===== config.mk =====
export PLATFORM = ihp-sg13g2
export DESIGN_NAME = mac_accum
export DESIGN_NICKNAME = d
export VERILOG_FILES = /design/src/rtl/mac_pkg.sv /design/src/rtl/sat_add.sv /design/src/rtl/mac_accum.sv
export SDC_FILE = /design/constraint.sdc
export NUM_CORES = 1
export LEC_CHECK = 0
export ABC_CLOCK_PERIOD_IN_PS = 2700
export BUFFER_PORTS_ARGS = -buffer_cell sg13g2_buf_2
export CORE_AREA = 20 20 126 118
export CTS_CLUSTER_DIAMETER = 200
export CTS_CLUSTER_SIZE = 6
export DETAILED_ROUTE_END_ITERATION = 8
export DIE_AREA = 0 0 146 138
export GPL_ROUTABILITY_DRIVEN = 0
export MAX_ROUTING_LAYER = Metal4
export PLACE_DENSITY = 0.81
export SYNTH_ARGS = -nofsm -noshare
export SYNTH_HDL_FRONTEND = slang
export SYNTH_HIERARCHICAL = 1
export SYNTH_SLANG_ARGS = --single-unit

===== constraint.sdc =====
create_clock -name clk -period 2.7 [get_ports clk]
set_clock_uncertainty 0.05 [all_clocks]
set_input_delay 0.135 -clock clk [delete_from_list [all_inputs] [get_ports clk]]
set_output_delay 0.135 -clock clk [all_outputs]
set_load 0.02 [all_outputs]

===== src/rtl/mac_pkg.sv =====
// Shared types and default widths for the multiply-accumulate back end.
package mac_pkg;

    localparam int MAC_PW = 16;   // product width, matches the multiplier output
    localparam int MAC_AW = 20;   // accumulator / sum width
    localparam int MAC_LW = 8;    // job length field width

    // Saturation value of a default-width accumulator.
    localparam logic [MAC_AW-1:0] SAT_MAX = {MAC_AW{1'b1}};

    typedef enum logic [1:0] {
        IDLE  = 2'd0,
        ACCUM = 2'd1,
        DRAIN = 2'd2,
        DONE  = 2'd3
    } mac_state_t;

endpackage


===== src/rtl/sat_add.sv =====
// Combinational saturating adder: AW-bit accumulator plus a zero-extended
// PW-bit unsigned operand, clamped to all-ones when the carry out is set.
import mac_pkg::*;

module sat_add #(
    parameter int PW = MAC_PW,
    parameter int AW = MAC_AW
) (
    input  logic [AW-1:0] a,
    input  logic [PW-1:0] b,
    output logic [AW-1:0] y,
    output logic          ovf
);

    logic [AW:0] sum;

    // One extra bit catches the carry; a saturated input plus any non-zero
    // operand carries again, so saturation is self-sustaining.
    always_comb begin
        sum = {1'b0, a} + (AW+1)'(b);
        ovf = sum[AW];
        y   = ovf ? {AW{1'b1}} : sum[AW-1:0];
    end

endmodule


===== src/rtl/mac_accum.sv =====
// Multiply-accumulate back end: accepts a programmed number of products over
// a valid/ready handshake, registers each one, sums them into a saturating
// accumulator and offers the result over an output valid/ready handshake.
import mac_pkg::*;

module mac_accum #(
    parameter int PW = MAC_PW,
    parameter int AW = MAC_AW,
    parameter int LW = MAC_LW
) (
    input  logic          clk,
    input  logic          reset,
    input  logic          i_start,
    input  logic [LW-1:0] i_len,
    input  logic [PW-1:0] i_prod,
    input  logic          i_valid,
    output logic          o_ready,
    output logic [AW-1:0] o_sum,
    output logic          o_valid,
    input  logic          i_ready,
    output logic          o_ovf,
    output logic          o_busy
);

    mac_state_t    state, state_nxt;
    logic [LW-1:0] remaining;
    logic [PW-1:0] p_reg;
    logic          p_vld;
    logic [AW-1:0] acc;
    logic [AW-1:0] acc_add;
    logic          add_ovf;
    logic          ovf;
    logic          xfer;

    sat_add #(.PW(PW), .AW(AW)) u_sat_add (
        .a   (acc),
        .b   (p_reg),
        .y   (acc_add),
        .ovf (add_ovf)
    );

    assign xfer   = i_valid & o_ready;
    assign o_busy = (state != IDLE);
    assign o_sum  = acc;
    assign o_ovf  = ovf;

    // Next-state and handshake outputs.
    always_comb begin
        state_nxt = state;
        o_ready   = 1'b0;
        o_valid   = 1'b0;
        case (state)
            IDLE: begin
                if (i_start)
                    state_nxt = (i_len == '0) ? DONE : ACCUM;
            end
            ACCUM: begin
                o_ready = 1'b1;
                if (i_valid && remaining == LW'(1))
                    state_nxt = DRAIN;
            end
            DRAIN: begin
                state_nxt = DONE;
            end
            DONE: begin
                o_valid = 1'b1;
                // A start seen together with i_ready is deliberately dropped.
                if (i_ready)
                    state_nxt = IDLE;
            end
            default: state_nxt = IDLE;
        endcase
    end

    // State register.
    always_ff @(posedge clk) begin
        if (reset)
            state <= IDLE;
        else
            state <= state_nxt;
    end

    // Product register, length counter and accumulator; each accepted
    // product is summed on the edge after it was registered.
    always_ff @(posedge clk) begin
        if (reset) begin
            remaining <= '0;
            p_reg     <= '0;
            p_vld     <= 1'b0;
            acc       <= '0;
            ovf       <= 1'b0;
        end else if (state == IDLE && i_start) begin
            remaining <= i_len;
            p_vld     <= 1'b0;
            acc       <= '0;
            ovf       <= 1'b0;
        end else begin
            if (p_vld) begin
                acc <= acc_add;
                if (add_ovf)
                    ovf <= 1'b1;
            end
            p_vld <= xfer;
            if (xfer) begin
                p_reg     <= i_prod;
                remaining <= remaining - LW'(1);
            end
        end
    end

endmodule


===== ihp-sg13g2_excerpts/config.mk =====
# Some lines of ihp-sg13g2/config.mk
# A value set with ?= is a default, which the design's own settings replace.
export DONT_USE_CELLS += \
sg13g2_lgcp_1 \
sg13g2_sighold \
sg13g2_slgcp_1 \
sg13g2_dfrbp_2
export IO_PLACER_V ?= Metal2
export IO_PLACER_H ?= Metal3
export CORE_MARGIN ?= 17.5
export PLACE_DENSITY ?= 0.65
export MIN_ROUTING_LAYER    ?= Metal2
export MAX_ROUTING_LAYER    ?= Metal5

===== ihp-sg13g2_excerpts/tech.lef =====
# Some lines of ihp-sg13g2/lef/sg13g2_tech.lef
LAYER Metal2
  TYPE ROUTING ;
  DIRECTION VERTICAL ;
  PITCH 0.48 ;
  WIDTH 0.20 ;
END Metal2
LAYER Metal3
  TYPE ROUTING ;
  DIRECTION HORIZONTAL ;
  PITCH 0.42 ;
  WIDTH 0.20 ;
END Metal3
LAYER Metal4
  TYPE ROUTING ;
  DIRECTION VERTICAL ;
  PITCH 0.48 ;
  WIDTH 0.20 ;
END Metal4
LAYER Metal5
  TYPE ROUTING ;
  DIRECTION HORIZONTAL ;
  PITCH 0.42 ;
  WIDTH 0.20 ;
END Metal5
# Some lines of ihp-sg13g2/lef/sg13g2_stdcell.lef
SITE CoreSite
  CLASS CORE ;
  SIZE 0.48 BY 3.78 ;
END CoreSite

===== ihp-sg13g2_excerpts/setRC.tcl =====
# Some lines of ihp-sg13g2/setRC.tcl
# Resistance in kohm and capacitance in pF, per um of wire. Final timing uses extracted values instead.
set_layer_rc -layer Metal2 -resistance 2.53519E-03 -capacitance 1.69121E-04
set_layer_rc -layer Metal3 -resistance 1.54329E-03 -capacitance 1.82832E-04
set_layer_rc -layer Metal4 -resistance 6.31424E-04 -capacitance 1.66454E-04
set_layer_rc -layer Metal5 -resistance 6.84051E-04 -capacitance 8.57431E-05
set_wire_rc -signal -resistance 2.07259E-03 -capacitance 1.73072E-04
set_wire_rc -clock -resistance 2.48603E-03 -capacitance 1.44812E-04

===== ihp-sg13g2_excerpts/cells.lib =====
/* Parts of the Liberty data used for synthesis and timing (excerpt, values as in the source). It
   holds, for a selection of cell families, the type with the most instances after synthesis (run
   1). It also covers part of the worst setup path after layout (run 1). Some of that path's arcs
   have their delay table, with only the index points near the path's slews and loads. Of an arc's
   conditions, only those that set its delay on the path are kept. Everything else is left out. */
/* ihp-sg13g2/lib/sg13g2_stdcell_typ_1p20V_25C.lib */
library (sg13g2_stdcell_typ_1p20V_25C) {
  delay_model : table_lookup;
  capacitive_load_unit (1,pf);
  leakage_power_unit : "1pW";
  time_unit : "1ns";
  voltage_unit : "1V";
  input_threshold_pct_fall : 50;
  input_threshold_pct_rise : 50;
  nom_temperature : 25;
  nom_voltage : 1.2;
  output_threshold_pct_fall : 50;
  output_threshold_pct_rise : 50;
  slew_lower_threshold_pct_fall : 20;
  slew_lower_threshold_pct_rise : 20;
  slew_upper_threshold_pct_fall : 80;
  slew_upper_threshold_pct_rise : 80;
  operating_conditions (sg13g2_stdcell_typ_1p20V_25C) {
    process : 1;
    temperature : 25;
    voltage : 1.2;
  }
  lu_table_template (TIMING_DELAY_7x7ds1) {
    variable_1 : input_net_transition;
    variable_2 : total_output_net_capacitance;
  }
  cell (sg13g2_a21oi_1) {
    area : 9.072;
    cell_leakage_power : 114.477;
    pin (Y) {
      direction : "output";
      function : "!((A1*A2)+B1)";
    }
    pin (A1) {
      direction : "input";
      capacitance : 0.00301392;
    }
    pin (A2) {
      direction : "input";
      capacitance : 0.00304949;
    }
    pin (B1) {
      direction : "input";
      capacitance : 0.00287829;
    }
  }
  cell (sg13g2_a221oi_1) {
    area : 14.5152;
    pin (Y) {
      direction : "output";
      function : "!((A1*A2)+(B1*B2)+C1)";
      timing () {
        related_pin : "A2";
        timing_sense : negative_unate;
        timing_type : combinational;
        when : "(A1 * !B1 * !B2 * !C1)";
        cell_fall (TIMING_DELAY_7x7ds1) {
          index_1 ("0.174, 0.3294");
          index_2 ("0.001, 0.0234");
          values ( \
            "0.112074, 0.226075", \
            "0.147756, 0.282244" \
          );
        }
      }
    }
    pin (A1) {
      direction : "input";
      capacitance : 0.00296655;
    }
    pin (A2) {
      direction : "input";
      capacitance : 0.00300247;
    }
    pin (B1) {
      direction : "input";
      capacitance : 0.00292453;
    }
    pin (B2) {
      direction : "input";
      capacitance : 0.00302059;
    }
    pin (C1) {
      direction : "input";
      capacitance : 0.0028559;
    }
  }
  cell (sg13g2_buf_1) {
    area : 7.2576;
    pin (X) {
      direction : "output";
      function : "A";
      timing () {
        related_pin : "A";
        timing_sense : positive_unate;
        timing_type : combinational;
        cell_rise (TIMING_DELAY_7x7ds1) {
          index_1 ("0.0186, 0.0966, 0.174");
          index_2 ("0.0234, 0.039, 0.0648");
          values ( \
            "0.115315, 0.158891, 0.230819", \
            "0.149228, 0.192875, 0.26469", \
            "0.170779, 0.214343, 0.286279" \
          );
        }
      }
    }
    pin (A) {
      direction : "input";
      capacitance : 0.00226339;
    }
  }
  cell (sg13g2_dfrbpq_1) {
    area : 48.9888;
    cell_leakage_power : 510.516;
    pin (Q) {
      direction : "output";
      function : "IQ";
      timing () {
        related_pin : "CLK";
        timing_sense : non_unate;
        timing_type : rising_edge;
        cell_fall (TIMING_DELAY_7x7ds1) {
          index_1 ("0.0186, 0.0966, 0.174");
          index_2 ("0.0234, 0.039");
          values ( \
            "0.209118, 0.243731", \
            "0.246853, 0.281603", \
            "0.272107, 0.306819" \
          );
        }
      }
    }
    pin (CLK) {
      direction : "input";
      capacitance : 0.00276968;
    }
    pin (D) {
      direction : "input";
      capacitance : 0.00141962;
    }
    pin (RESET_B) {
      direction : "input";
      capacitance : 0.00508666;
    }
    ff (IQ,IQN) {
      clear : "RESET_B'";
      clocked_on : "CLK";
      next_state : "D";
    }
  }
  cell (sg13g2_nand2_1) {
    area : 7.2576;
    cell_leakage_power : 81.2456;
    pin (Y) {
      direction : "output";
      function : "!(A*B)";
      timing () {
        related_pin : "A";
        timing_sense : negative_unate;
        timing_type : combinational;
        cell_fall (TIMING_DELAY_7x7ds1) {
          index_1 ("0.0966, 0.174, 0.3294");
          index_2 ("0.001, 0.0234");
          values ( \
            "0.0529312, 0.165599", \
            "0.0657727, 0.201198", \
            "0.083334, 0.257155" \
          );
        }
      }
    }
    pin (A) {
      direction : "input";
      capacitance : 0.00288593;
    }
    pin (B) {
      direction : "input";
      capacitance : 0.00297812;
    }
  }
  cell (sg13g2_nor4_2) {
    area : 21.7728;
    pin (Y) {
      direction : "output";
      function : "!(A+B+C+D)";
      timing () {
        related_pin : "B";
        timing_sense : negative_unate;
        timing_type : combinational;
        cell_rise (TIMING_DELAY_7x7ds1) {
          index_1 ("0.0186, 0.0966");
          index_2 ("0.001, 0.0468, 0.078");
          values ( \
            "0.106402, 0.381209, 0.565723", \
            "0.131772, 0.407908, 0.592791" \
          );
        }
      }
    }
    pin (A) {
      direction : "input";
      capacitance : 0.00575888;
    }
    pin (B) {
      direction : "input";
      capacitance : 0.00571716;
    }
    pin (C) {
      direction : "input";
      capacitance : 0.00567206;
    }
    pin (D) {
      direction : "input";
      capacitance : 0.00553397;
    }
  }
}

After elaboration in Yosys (flattened, before gate mapping)
Cells that the tools add are included.

storage, ports and cells
  flip-flop bits (word level) = 48
  logic and storage cells = 37

cells by class
  $add $sub $neg = 2
  eq/ne operators = 7
  mux-type cells = 10
  bitwise logic cells = 2
  reduce and logical (&&, ||, !) cells = 10

operators by type and width
  operator                                           count
  adder 20 x 16 -> 21 bit                            1
  2-to-1 mux 20 bit                                  1
  2-to-1 mux 8 bit                                   2
  == test 8 x 1 -> 1 bit (second input constant)     1
  logical NOT 8 bit                                  1
  2-to-1 mux 2 bit                                   4
  case mux 2 bit (4 select lines)                    1
  subtractor 8 x 1 -> 8 bit (second input constant)  1
  inequality test 2 bit (second input constant)      3
  == test 2 bit (second input constant)              2
  AND reduction 2 bit                                2
  nonzero test 2 bit                                 2
  AND reduction 3 bit                                1
  == test 2 x 1 -> 1 bit (second input constant)     1
  logical AND 1 bit                                  2
  logical NOT 2 bit                                  1
  2-to-1 mux 1 bit                                   2
  OR reduction 2 bit                                 1
  AND 1 bit                                          1
  NOT 1 bit                                          1

Longest topological paths before layout
Gate-level depths: netlist (run 1).

  word-level depth = 5
  gate-level depth with buffers = 13
  mapped depth without buffers = 12

Modules after synthesis
Netlist (run 1), hierarchy kept.

modules (own cells, without submodules)
  module     times used  cells each  area each (µm²)  sequential area each (µm²)
  mac_accum  1           247         4,074.9          2,351.5
  sat_add    1           157         1,618.3          0.0

Worst setup path after synthesis (run 1)
Ideal clock, no wire load.

  path kind = register to register
  from = register acc[1] (netlist: o_sum[1])
  to = register acc[18] (netlist: o_sum[18])
  setup time = 0.122 ns
  arrival time = 1.907 ns
  setup slack = 0.621 ns
  cell stages (with the launch flop) = 13
  buffers on the path = 0
  clock period less this slack = 2.079 ns
  path through = dfrbpq_1 nand4_1 nand4_1 o21ai_1 a21oi_1 nor4_2 a221oi_1 nor4_2 o21ai_1 and3_2 mux2_1 a21oi_1 nor2_1

on the way
  word-level cells in the longest chain between the ends = 2

RTL lines
  what                     RTL line         RTL
  start, declared          mac_accum.sv:29  logic [AW-1:0] acc;
  start signal, assigned   mac_accum.sv:90  acc <= '0;
  start signal, assigned   mac_accum.sv:95  acc <= '0;
  start signal, assigned   mac_accum.sv:99  acc <= acc_add;
  adder 20 x 16 -> 21 bit  sat_add.sv:20    sum = {1'b0, a} + (AW+1)'(b);
  2-to-1 mux 20 bit        sat_add.sv:22    y = ovf ? {AW{1'b1}} : sum[AW-1:0];
  net acc_add[18]          mac_accum.sv:30  logic [AW-1:0] acc_add;

The timed path passes the listed nets, and every way through them passes these cells.
A chain may end at the register's enable or synchronous reset.

Worst setup path after layout (run 1)
  from = register p_reg[1]
  to = register acc[1] (netlist: o_sum[1])

on the way
  word-level cells in the longest chain between the ends = 2

RTL lines
  what                     RTL line          RTL
  start, declared          mac_accum.sv:27   logic [PW-1:0] p_reg;
  start signal, assigned   mac_accum.sv:105  p_reg <= i_prod;
  adder 20 x 16 -> 21 bit  sat_add.sv:20
  2-to-1 mux 20 bit        sat_add.sv:22
  net acc_add[1]           mac_accum.sv:30

The timed path passes the listed nets, and every way through them passes these cells.

Cells and area after synthesis (run 1), for the excerpt's cell types
instances and area
  cell                           count  total area (µm²)
  nand2_1                        70     508.0
  a21oi_1                        57     517.1
  dfrbpq_1                       48     2,351.5
  buf_1                          11     79.8
  a221oi_1                       8      116.1
  nor4_2                         3      65.3
  types not in the excerpt (30)  207    2,055.3
  total                          404    5,693.2

Slew, load and delay along the final worst setup path (run 1)
Extracted parasitics: loads include the wires, and delays are computed at the effective capacitance, not at the whole load.

launch
  path kind = register to register
  clock arrival at the launching flip-flop = 0.2331 ns

arcs
  cell      timing arc  transitions   wire delay to the input (ns)  input slew (ns)  output load (pF)  cell delay (ns)  output arrival (ns)
  dfrbpq_1  CLK to Q    rise to fall  0.0000                        0.0445           0.0363            0.2500           0.4830
  nand3_1   B to Y      fall to rise  0.0004                        0.1165           0.0073            0.0846           0.5680
  nand4_1   C to Y      rise to fall  0.0001                        0.0623           0.0093            0.1604           0.7286
  o21ai_1   A1 to Y     fall to rise  0.0002                        0.1360           0.0147            0.2060           0.9348
  a21oi_1   A2 to Y     rise to fall  0.0002                        0.1795           0.0067            0.1223           1.0573
  nor4_2    B to Y      fall to rise  0.0000                        0.0742           0.0324            0.3132           1.3706
  a221oi_1  A2 to Y     rise to fall  0.0004                        0.3191           0.0069            0.1806           1.5515
  nor4_2    A to Y      fall to rise  0.0001                        0.1226           0.0225            0.2722           1.8238
  o21ai_1   A1 to Y     rise to fall  0.0002                        0.2414           0.0135            0.1708           1.9948
  nand2b_2  B to Y      fall to rise  0.0001                        0.1191           0.0232            0.0885           2.0834
  buf_1     A to X      rise to rise  0.0002                        0.0724           0.0363            0.1745           2.2581
  nand2_1   A to Y      rise to fall  0.0007                        0.1535           0.0074            0.0993           2.3581
  a21oi_1   A2 to Y     fall to rise  0.0001                        0.0739           0.0040            0.0927           2.4509
  nor2_1    B to Y      rise to fall  0.0000                        0.0626           0.0018            0.0362           2.4871

end of the path
  arrival time = 2.4871 ns
  required time = 2.7718 ns
  setup slack = 0.2847 ns

==> flow_summary_export.csv, run 1 <==
group,metric,value,unit
setup_path,cp-start-kind,"flip-flop",
route,wl_metal3,4.69,mm
power,peakVddDrop,3.86,mV
route,drt_pre_antenna_iters,4,
route,metal4_length,145,µm
place,dp_slack,0.317,ns
flow_run,max-cap-violations,0,
global_route,grt_use_total,0.102,
clock_network,clockBufferDepth,2,
logic_synthesis,synth-main-ff-cell,"dfrbpq_1",
floorplan,start_util,0.571,
clock_network,cts.repair.resized,0,
layout,fin_cells,518,
logic_synthesis,netlist-cell-type-count,36,
route,metal2_length,5.92,mm
timing,tightest_slew,0.332,ns
route,drt_wl_total,10.8,mm
clock_network,cts.reportedPaths.clkPinSlew,0.05,ns
timing,hold_violations,0,
setup_path,critPathRequiredTime,2.77,ns
layout,drive_above_1_share,0.137,
timing,min_period,2.42,ns
clock_network,holdBufCountCts,0,
setup_path,arrival,2.49,ns
setup_path,path_buf_inv,1,
floorplan,die_w,146,µm
layout,final_common_cell,"nand2_1",
logic_synthesis,synth-seq-area-share,0.413,
power,p_leak,230,nW
layout,final_cell_mix,"nand2_1 (70), a21oi_1 (57), buf_2 (52)",
clock_network,cts_tree,"built",
route,route.detailed.drc,0,
floorplan,pin_count,53,
timing,fmaxAchievable,0.414,GHz
floorplan,core-area,9980,µm²
global_route,antenna_found_initial,0,
global_route,grt_pass1_wl,17.3,mm
route,routedWlPerCell,20.8,µm
status,outcome,"complete, no violations",
layout,nNetsFinal,549,
layout,largest_register_ffs,20,
setup_path,crit_family,"simple AND/OR/NAND/NOR gates",
timing,slew_headroom,0.868,
worst_hold_path,min_path_type,"input port to flip-flop",
global_route,grt_pass1_vias,2952,
clock_network,insertion_delay,0.24,ns
floorplan,num_rows,25,
route,initialDrtViolationCount,165,
setup_path,path_class,"flip-flop to flip-flop",
power,power_density,218,nW/µm²
logic_synthesis,synthesis.instances,404,
logic_synthesis,syn_area,5690,µm²
clock_network,cts_setup_buffers,0,
setup_path,critPathMaxFanout,8,
route,num_vias,2925,
timing,drv_fanout,0,
clock_network,cts_sinks,48,
global_route,overflow,0,
timing,finalWorstSetupSlack,0.285,ns
clock_network,numCtsBuffers,9,
setup_path,cp-end-kind,"flip-flop",
setup_path,cp_slowest_cell,"nor4_2",
place,placed_cells,509,
setup_path,crit_path_max_incr_delay,0.31,ns
setup_path,worstPathCellList,"nand3_1 -> nand4_1 -> o21ai_1 -> a21oi_1 -> nor4_2 -> a221oi_1 -> nor4_2 -> o21ai_1 -> nand2b_2 -> buf_1 -> nand2_1 -> a21oi_1 -> nor2_1",
timing,rsz0062_at_grt,"false",
timing,final.setup.tns,0,ns
floorplan,dieArea,20100,µm²
floorplan,die_h,138,µm
logic_synthesis,synth-warning-count,4,
layout,antenna_cells,0,
place,io_buffers,52,
timing,setup_viol,0,
clock_network,h-tree-depth,3,
timing,maxSlewViolCount,0,
clock_network,root_buffer,"buf_4",
global_route,grt_max_degree,9,
timing,finalCritPeriodShare,0.895,
layout,area_growth,16.8,%
floorplan,tap-cell-count,0,
logic_synthesis,syn_area_per_cell,14.1,µm²
route,vias_per_cell,5.65,
place,dp_hpwl,8.52,mm
logic_synthesis,synth_seq_cells,48,
route,detail-route-antenna-nets,0,
-- per-layer routing --
metal | global-route usage | part of all wire | vias to the layer above
Metal3 | 0.112 | 0.44 | 38
Metal5 | - | 0 | -
Metal1 | - | - | 1601
Metal2 | 0.190 | 0.55 | 1286
Metal4 | 0 | 0.013 | 0
-- final timing paths --
path	to	depth (start not counted)	startpoint	slack, ns
max	o_sum[1]$_SDFFE_PP0P_	13	p_reg[1]$_SDFFE_PP0P_	0.28
min reg2reg	o_ovf$_SDFFE_PP0P_	2	o_ovf$_SDFFE_PP0P_	0.24
min	p_reg[9]$_SDFFE_PP0P_	3	i_prod[9]	0.02
max reg2reg	o_sum[1]$_SDFFE_PP0P_	13	p_reg[1]$_SDFFE_PP0P_	0.28
-- power by group --
group	total (mW)	switching, mW	internal (mW)
clock	0.280	0.158	0.123
combinational	0.150	0.0899	0.0596
sequential	1.02	0.0217	0.996
-- cell usage after synthesis (3+ instances only) --
cell type   n  area share
nand3b_1    3      0.0067
o21ai_1    17       0.027
and2_1      4      0.0064
nor2b_1    24       0.038
a21o_1      7       0.016
nor4_1      5      0.0096
a22oi_1    10       0.019
nor2_1     43       0.055
xor2_1      7       0.018
or2_1       4      0.0064
or3_1       4      0.0089
buf_2       4      0.0064
a221oi_1    8       0.020
a21oi_1    57       0.091
xnor2_1    19       0.048
inv_1      15       0.014
dfrbpq_1   48        0.41
nand4_1     8       0.015
nand2b_1    7       0.011
nor3_1      6      0.0096
nand2_1    70       0.089
buf_1      11       0.014
nor4_2      3       0.011
nand3_1     5      0.0080
-- per-stage QoR --
stage / area, µm² / hold WS, ns / utilization / total power, mW
global placement: 6520 / 0.230 / 0.653 / 1.17
finish: 6650 / 0.0176 / 0.666 / 1.45
floorplan: 6030 / 0.191 / - / 1.13
global route: 6650 / 0.00296 / 0.666 / 1.50
detailed placement: 6520 / 0.236 / 0.653 / 1.18
CTS: 6650 / 0.00787 / 0.666 / 1.45
-- logic make-up (layout without fill, tap and decap cells) --
kind of cell	count (synthesis)	count (layout)	share of synthesized area
other cells	1	48	0.00127
flops	48	48	0.413
simple gates	196	196	0.299
mux	2	2	0.00637
compound gates	99	99	0.173
xor+xnor	26	26	0.0663
buf+inv	32	99	0.0414
-- worst reg2reg max path, stage by stage (launching register included) --
cell	delay, ns
dfrbpq_1	0.25
nand3_1	0.08
nand4_1	0.16
o21ai_1	0.21
a21oi_1	0.12
nor4_2	0.31
a221oi_1	0.18
nor4_2	0.27
o21ai_1	0.17
nand2b_2	0.09
buf_1	0.17
nand2_1	0.10
a21oi_1	0.09
nor2_1	0.04
-- final cells by class --
class,count,area (µm²)
Multi-Input combinational cell,323,3100
Tie cell,48,348
Inverter,15,81.6
Fill cell,550,3330
Clock buffer,9,131
Timing Repair Buffer,75,639
Sequential cell,48,2350
Note: power is estimated with default switching activity, not from simulation.
==> run 2, diff against run 1 <==
--- a/config.mk
+++ b/config.mk
@@ -6,15 +6,15 @@
 export NUM_CORES = 1
 export LEC_CHECK = 0
 export ABC_CLOCK_PERIOD_IN_PS = 2700
-export BUFFER_PORTS_ARGS = -buffer_cell sg13g2_buf_2
-export CORE_AREA = 20 20 126 118
+export CORE_AREA = 20 20 124 117
 export CTS_CLUSTER_DIAMETER = 200
 export CTS_CLUSTER_SIZE = 6
 export DETAILED_ROUTE_END_ITERATION = 8
-export DIE_AREA = 0 0 146 138
+export DIE_AREA = 0 0 144 137
+export DONT_BUFFER_PORTS = 1
 export GPL_ROUTABILITY_DRIVEN = 0
 export MAX_ROUTING_LAYER = Metal4
-export PLACE_DENSITY = 0.81
+export PLACE_DENSITY = 0.77
 export SYNTH_ARGS = -nofsm -noshare
 export SYNTH_HDL_FRONTEND = slang
 export SYNTH_HIERARCHICAL = 1
==> constraint.sdc (replaced) <==
create_clock -name clk -period 2.7 [get_ports clk]
set_clock_uncertainty 0.05 [all_clocks]
set_input_delay 0.54 -clock clk [delete_from_list [all_inputs] [get_ports clk]]
set_output_delay 0.54 -clock clk [all_outputs]
set_load 0.02 [all_outputs]
==> flow_summary_export.csv, run 2 (synthesized netlist as in run 1, its figures left out) <==
group,metric,value,unit
setup_path,r2r_start,"o_sum[0]$_SDFFE_PP0P_",
floorplan,dieArea,19700,µm²
global_route,grt_use_total,0.0996,
status,outcome,"complete, no violations",
setup_path,cp-end-kind,"flip-flop",
setup_path,crit_family,"simple AND/OR/NAND/NOR gates",
global_route,antenna_found_initial,0,
setup_path,arrival,2.44,ns
timing,fmaxAchievable,0.422,GHz
worst_hold_path,min_path_type,"flip-flop to flip-flop",
layout,fin_cells,462,
clock_network,insertion_delay,0.24,ns
floorplan,start_util,0.605,
timing,setup_viol,0,
power,power,1.42,mW
timing,finalWorstSetupSlack,0.333,ns
route,vias_per_cell,6.02,
setup_path,path_class,"flip-flop to flip-flop",
route,drt_wl_total,10.3,mm
timing,finalCritPeriodShare,0.877,
route,initialDrtViolationCount,154,
route,detail-route-antenna-nets,0,
setup_path,worstPathCellList,"nand4_1 -> nand4_1 -> o21ai_1 -> a21oi_1 -> nor4_2 -> a221oi_1 -> nor4_2 -> o21ai_1 -> nand2b_2 -> buf_1 -> nand2_1 -> a21oi_1 -> nor2_1",
layout,fill_cells,512,
timing,final.setup.tns,0,ns
clock_network,numCtsBuffers,9,
global_route,grt_max_degree,30,
timing,rsz0062_at_grt,"false",
timing,hold_violations,0,
place,io_buffers,0,
clock_network,h-tree-depth,3,
flow_run,max-cap-violations,0,
route,num_vias,2782,
clock_network,root_buffer,"buf_4",
floorplan,num_rows,24,
clock_network,cts_sinks,48,
route,routedWlPerCell,22.2,µm
layout,final_area,6150,µm²
route,wl_metal3,4.38,mm
floorplan,die_w,144,µm
timing,slew_headroom,0.875,
place,place_area,6020,µm²
worst_hold_path,hold_depth,2,
place,dp_hpwl,8.07,mm
timing,tightest_slew,0.313,ns
clock_network,cts.reportedPaths.clkPinSlew,0.05,ns
worst_hold_path,hold_start,"remaining[4]$_SDFFE_PP0P_",
timing,drv_fanout,0,
timing,min_period,2.37,ns
power,p_leak,221,nW
layout,drive_above_1_share,0.0411,
floorplan,core-area,9410,µm²
clock_network,cts.repair.resized,0,
clock_network,holdBufCountCts,0,
route,drt_pre_antenna_iters,4,
floorplan,pin_count,53,
floorplan,tap-cell-count,0,
place,dp_slack,0.358,ns
timing,whs,0.271,ns
timing,maxSlewViolCount,0,
power,peakVddDrop,2.68,mV
power,power_density,231,nW/µm²
setup_path,rr_endpoint,"o_sum[6]$_SDFFE_PP0P_",
setup_path,critPathMaxFanout,8,
layout,antenna_cells,0,
layout,final_common_cell,"nand2_1",
layout,final_core_util,0.654,
global_route,grt_pass1_vias,2716,
worst_hold_path,min_to,"remaining[4]$_SDFFE_PP0P_",
floorplan,die_h,137,µm
setup_path,path_buf_inv,1,
global_route,grt_pass1_wl,16.6,mm
route,metal2_length,5.66,mm
layout,largest_register_ffs,20,
clock_network,cts_setup_buffers,0,
place,placed_cells,453,
layout,nNetsFinal,493,
setup_path,crit_path_max_incr_delay,0.28,ns
global_route,overflow,0,
route,metal4_length,236,µm
setup_path,ff2ff_setup_slack,0.33,ns
layout,area_growth,8.00,%
setup_path,ff2ff_path_depth,13,
layout,final_cell_mix,"nand2_1 (70), a21oi_1 (57), dfrbpq_1 (48), tiehi (48), nor2_1 (43)",
route,route.detailed.drc,0,
clock_network,clockBufferDepth,2,
setup_path,cp_slowest_cell,"dfrbpq_1",
setup_path,critPathRequiredTime,2.78,ns
clock_network,cts_tree,"built",
setup_path,cp-start-kind,"flip-flop",
-- run 2: where the power goes --
part / internal [mW] / switching, mW / total (mW)
sequential: 0.997 / 0.0226 / 1.02
combinational: 0.0459 / 0.0770 / 0.123
clock: 0.123 / 0.156 / 0.279
-- run 2: tightest hold or removal path, stage by stage, from the launching register on --
cell and delay, ns:
dfrbpq_1 0.19, nand3_1 0.04, a21oi_1 0.06
-- run 2: layer usage --
layer / global-route usage / part of all wire
Metal2: 0.183 / 0.55
Metal3: 0.112 / 0.43
Metal4: 0 / 0.023
Metal5: - / 0
-- run 2: final cells by class --
cell class / count / area (µm²) / area share
Sequential cell: 48 / 2350 / 0.382
Clock buffer: 9 / 131 / 0.0212
Inverter: 15 / 81.6 / 0.0133
Timing Repair Buffer: 19 / 138 / 0.0224
Tie cell: 48 / 348 / 0.0567
Multi-Input combinational cell: 323 / 3100 / 0.504
-- run 2: how the worst max path moves through the flow --
stage                                from                     end  slack (ns)  depth (start not counted)
floorplan           o_sum[1]$_SDFFE_PP0P_  o_sum[18]$_SDFFE_PP0P_        0.62                         12
global placement    o_sum[0]$_SDFFE_PP0P_   o_sum[2]$_SDFFE_PP0P_        0.47                         13
detailed placement  o_sum[0]$_SDFFE_PP0P_   o_sum[6]$_SDFFE_PP0P_        0.36                         13
CTS                 o_sum[0]$_SDFFE_PP0P_   o_sum[6]$_SDFFE_PP0P_        0.35                         13
global route        o_sum[0]$_SDFFE_PP0P_   o_sum[6]$_SDFFE_PP0P_        0.11                         13
finish              o_sum[0]$_SDFFE_PP0P_   o_sum[6]$_SDFFE_PP0P_        0.33                         13
==> run 3, diff against run 2 <==
--- a/config.mk
+++ b/config.mk
@@ -6,16 +6,15 @@
 export NUM_CORES = 1
 export LEC_CHECK = 0
 export ABC_CLOCK_PERIOD_IN_PS = 2700
-export CORE_AREA = 20 20 124 117
+export CORE_AREA = 20 20 122 115
 export CTS_CLUSTER_DIAMETER = 200
 export CTS_CLUSTER_SIZE = 6
 export DETAILED_ROUTE_END_ITERATION = 8
-export DIE_AREA = 0 0 144 137
+export DIE_AREA = 0 0 142 135
 export DONT_BUFFER_PORTS = 1
 export GPL_ROUTABILITY_DRIVEN = 0
 export MAX_ROUTING_LAYER = Metal4
 export PLACE_DENSITY = 0.77
 export SYNTH_ARGS = -nofsm -noshare
 export SYNTH_HDL_FRONTEND = slang
-export SYNTH_HIERARCHICAL = 1
 export SYNTH_SLANG_ARGS = --single-unit
==> constraint.sdc (replaced) <==
create_clock -name clk -period 2.7 [get_ports clk]
set_clock_uncertainty 0.05 [all_clocks]
set_input_delay 0.405 -clock clk [delete_from_list [all_inputs] [get_ports clk]]
set_output_delay 0.405 -clock clk [all_outputs]
set_load 0.02 [all_outputs]
==> flow_summary_export.csv, run 3 <==
group,metric,value,unit
route,drt_wl_total,10.0,mm
layout,nNetsFinal,466,
route,drt_pre_antenna_iters,4,
logic_synthesis,synth-warning-count,1,
clock_network,cts_tree,"built",
power,p_sw_frac,0.164,
logic_synthesis,synth_comb_area_leader,"simple AND/OR/NAND/NOR gates",
timing,final.setup.tns,0,ns
logic_synthesis,yosys.area.top_type,"dfrbpq_1",
route,initialDrtViolationCount,207,
logic_synthesis,synth_seq_cells,48,
logic_synthesis,netlist-cell-type-count,28,
logic_synthesis,synthTopCellsByArea,"dfrbpq_1 (43%), o21ai_1 (6.7%), nand2_1 (6.4%)",
setup_path,path_class,"flip-flop to flip-flop",
clock_network,cts_sinks,48,
clock_network,insertion_delay,0.24,ns
layout,final_area,5880,µm²
setup_path,arrival,2.51,ns
route,num_vias,2669,
power,power_switching,225,µW
layout,final_cell_mix,"nand2_1 (48), dfrbpq_1 (48), tiehi (48)",
global_route,grt_pass1_vias,2733,
logic_synthesis,syn_area_per_cell,14.4,µm²
setup_path,ff2ff_setup_slack,0.23,ns
timing,maxSlewViolCount,0,
worst_hold_path,min_to,"p_reg[0]$_SDFFE_PP0P_",
timing,rsz0062_at_grt,"false",
floorplan,core-area,9230,µm²
logic_synthesis,yosysTopAreaCellShare,0.432,
setup_path,worstPathCellList,"and2_2 -> a221oi_1 -> o21ai_1 -> nand4_1 -> o21ai_1 -> a22oi_1 -> a21oi_2 -> a21o_1 -> buf_2 -> o21ai_1 -> a221oi_1",
clock_network,holdBufCountCts,0,
setup_path,r2r_start,"o_sum[0]$_SDFFE_PP0P_",
place,dp_hpwl,7.96,mm
worst_hold_path,hold_start,"reset",
timing,hold_violations,0,
logic_synthesis,synth-seq-area-share,0.432,
global_route,grt_max_degree,30,
layout,final_core_util,0.637,
layout,largest_register_ffs,20,
place,io_buffers,0,
floorplan,pin_count,53,
floorplan,dieArea,19200,µm²
power,clockPowerShare,0.201,
timing,slew_headroom,0.853,
timing,finalCritPeriodShare,0.915,
timing,drv_fanout,0,
floorplan,num_rows,24,
worst_hold_path,hold_depth,1,
timing,min_period,2.47,ns
setup_path,critPathRequiredTime,2.74,ns
timing,fmaxAchievable,0.405,GHz
clock_network,cts_setup_buffers,0,
timing,tightest_slew,0.369,ns
setup_path,crit_path_max_incr_delay,0.27,ns
layout,fin_cells,435,
logic_synthesis,synthXorXnorAreaFrac,0.0320,
setup_path,rr_endpoint,"o_sum[1]$_SDFFE_PP0P_",
logic_synthesis,synthesis.instances,379,
route,route.detailed.drc,0,
status,outcome,"complete, no violations",
global_route,overflow,0,
power,power_density,233,nW/µm²
clock_network,h-tree-depth,3,
timing,whs,0.166,ns
logic_synthesis,synth_common_cells,"dfrbpq_1 (48), nand2_1 (48), o21ai_1 (40)",
timing,setup_viol,0,
setup_path,cp-start-kind,"flip-flop",
logic_synthesis,synth-main-ff-cell,"dfrbpq_1",
logic_synthesis,syn_area,5440,µm²
flow_run,max-cap-violations,0,
power,peakVddDrop,3.22,mV
route,routedWlPerCell,23.1,µm
route,vias_per_cell,6.14,
layout,antenna_cells,0,
clock_network,root_buffer,"buf_4",
power,pwr-share-comb,0.064,
floorplan,die_w,142,µm
worst_hold_path,min_path_type,"input port to flip-flop",
power,intPower,1.14,mW
global_route,grt_use_total,0.105,
floorplan,die_h,135,µm
clock_network,cts.repair.resized,0,
setup_path,worst_path_most_repeated_cell,"o21ai_1",
setup_path,cp-end-kind,"flip-flop",
layout,area_growth,8.14,%
setup_path,cp_slowest_cell,"o21ai_1",
global_route,grt_pass1_wl,16.3,mm
floorplan,tap-cell-count,0,
setup_path,critPathMaxFanout,8,
global_route,antenna_found_initial,0,
clock_network,numCtsBuffers,9,
logic_synthesis,yosys-mux-area-fraction,0.00334,
power,seq_power_share,0.735,
place,place_area,5750,µm²
floorplan,start_util,0.589,
logic_synthesis,synth-simple-area-share,0.262,
clock_network,cts.reportedPaths.clkPinSlew,0.05,ns
setup_path,critPathLaunch,"o_sum[0]$_SDFFE_PP0P_",
logic_synthesis,synth_compound_area_frac,0.221,
power,p_leak,224,nW
route,detail-route-antenna-nets,0,
clock_network,clockBufferDepth,2,
layout,drive_above_1_share,0.0322,
place,placed_cells,426,
setup_path,ff2ff_path_depth,11,
## run 3: changes by cell type after synthesis, moves of 6 or more
cell,change
nor2_1,-14
inv_1,+9
and2_1,+18
nor2b_1,-17
a221oi_1,+15
nor3_1,+9
or2_1,+6
nand2_1,-22
a21oi_1,-21
xnor2_1,-12
o21ai_1,+23
## run 3: kinds of logic after synthesis
kind of cell,after synthesis
xor+xnor,12
buf+inv,37
flops,48
mux,1
simple gates,166
other cells,1
compound gates,114
## run 3: power groups by stage
stage / Combinational, mW / Clock (mW) / Sequential (mW)
global placement: 0.0836 / 0 / 1.02
floorplan: 0.0723 / 0 / 1.01
CTS: 0.0865 / 0.284 / 1.01
detailed placement: 0.0863 / 0 / 1.02
finish: 0.0876 / 0.275 / 1.01
global route: 0.0989 / 0.309 / 1.01
## run 3: worst max-delay path by stage
stage	end	slack [ns]	depth (start not counted)
after detailed placement	o_sum[4]$_SDFFE_PP0P_	0.30	11
after global routing	o_sum[2]$_SDFFE_PP0P_	0.03	11
after global placement	o_sum[1]$_SDFFE_PP0P_	0.39	11
after CTS	o_sum[1]$_SDFFE_PP0P_	0.27	11
final	o_sum[1]$_SDFFE_PP0P_	0.23	11
after floorplan	o_sum[11]$_SDFFE_PP0P_	0.69	12
## run 3: cell type report
class                   count  area [µm²]
flip-flops and latches     48        2350
repair buffers             13        98.0
fillers                   512        3350
tie cells                  48         348
inverters                  24         131
clock buffers               9         131
multi-input cells         293        2820
## run 3: through the flow
step,power (mW),setup slack [ns]
floorplan,1.09,0.686
global placement,1.10,0.392
detailed placement,1.11,0.295
CTS,1.38,0.272
global route,1.41,0.0332
finish,1.37,0.230
## run 3: routing by layer
| layer | vias to the layer above | GRT usage | routed length [µm] |
|---|---|---|---|
| Metal1 | 1440 | - | - |
| Metal2 | 1181 | 0.187 | 5290 |
| Metal5 | - | - | 0 |
| Metal3 | 48 | 0.122 | 4500 |
| Metal4 | 0 | 0 | 252 |
## run 3: worst max-delay path: cells and delay by family, from the launching register on
family	cells	cell delay, ns
compound gates	8	1.42
buf+inv	1	0.19
flops	1	0.26
simple gates	2	0.40
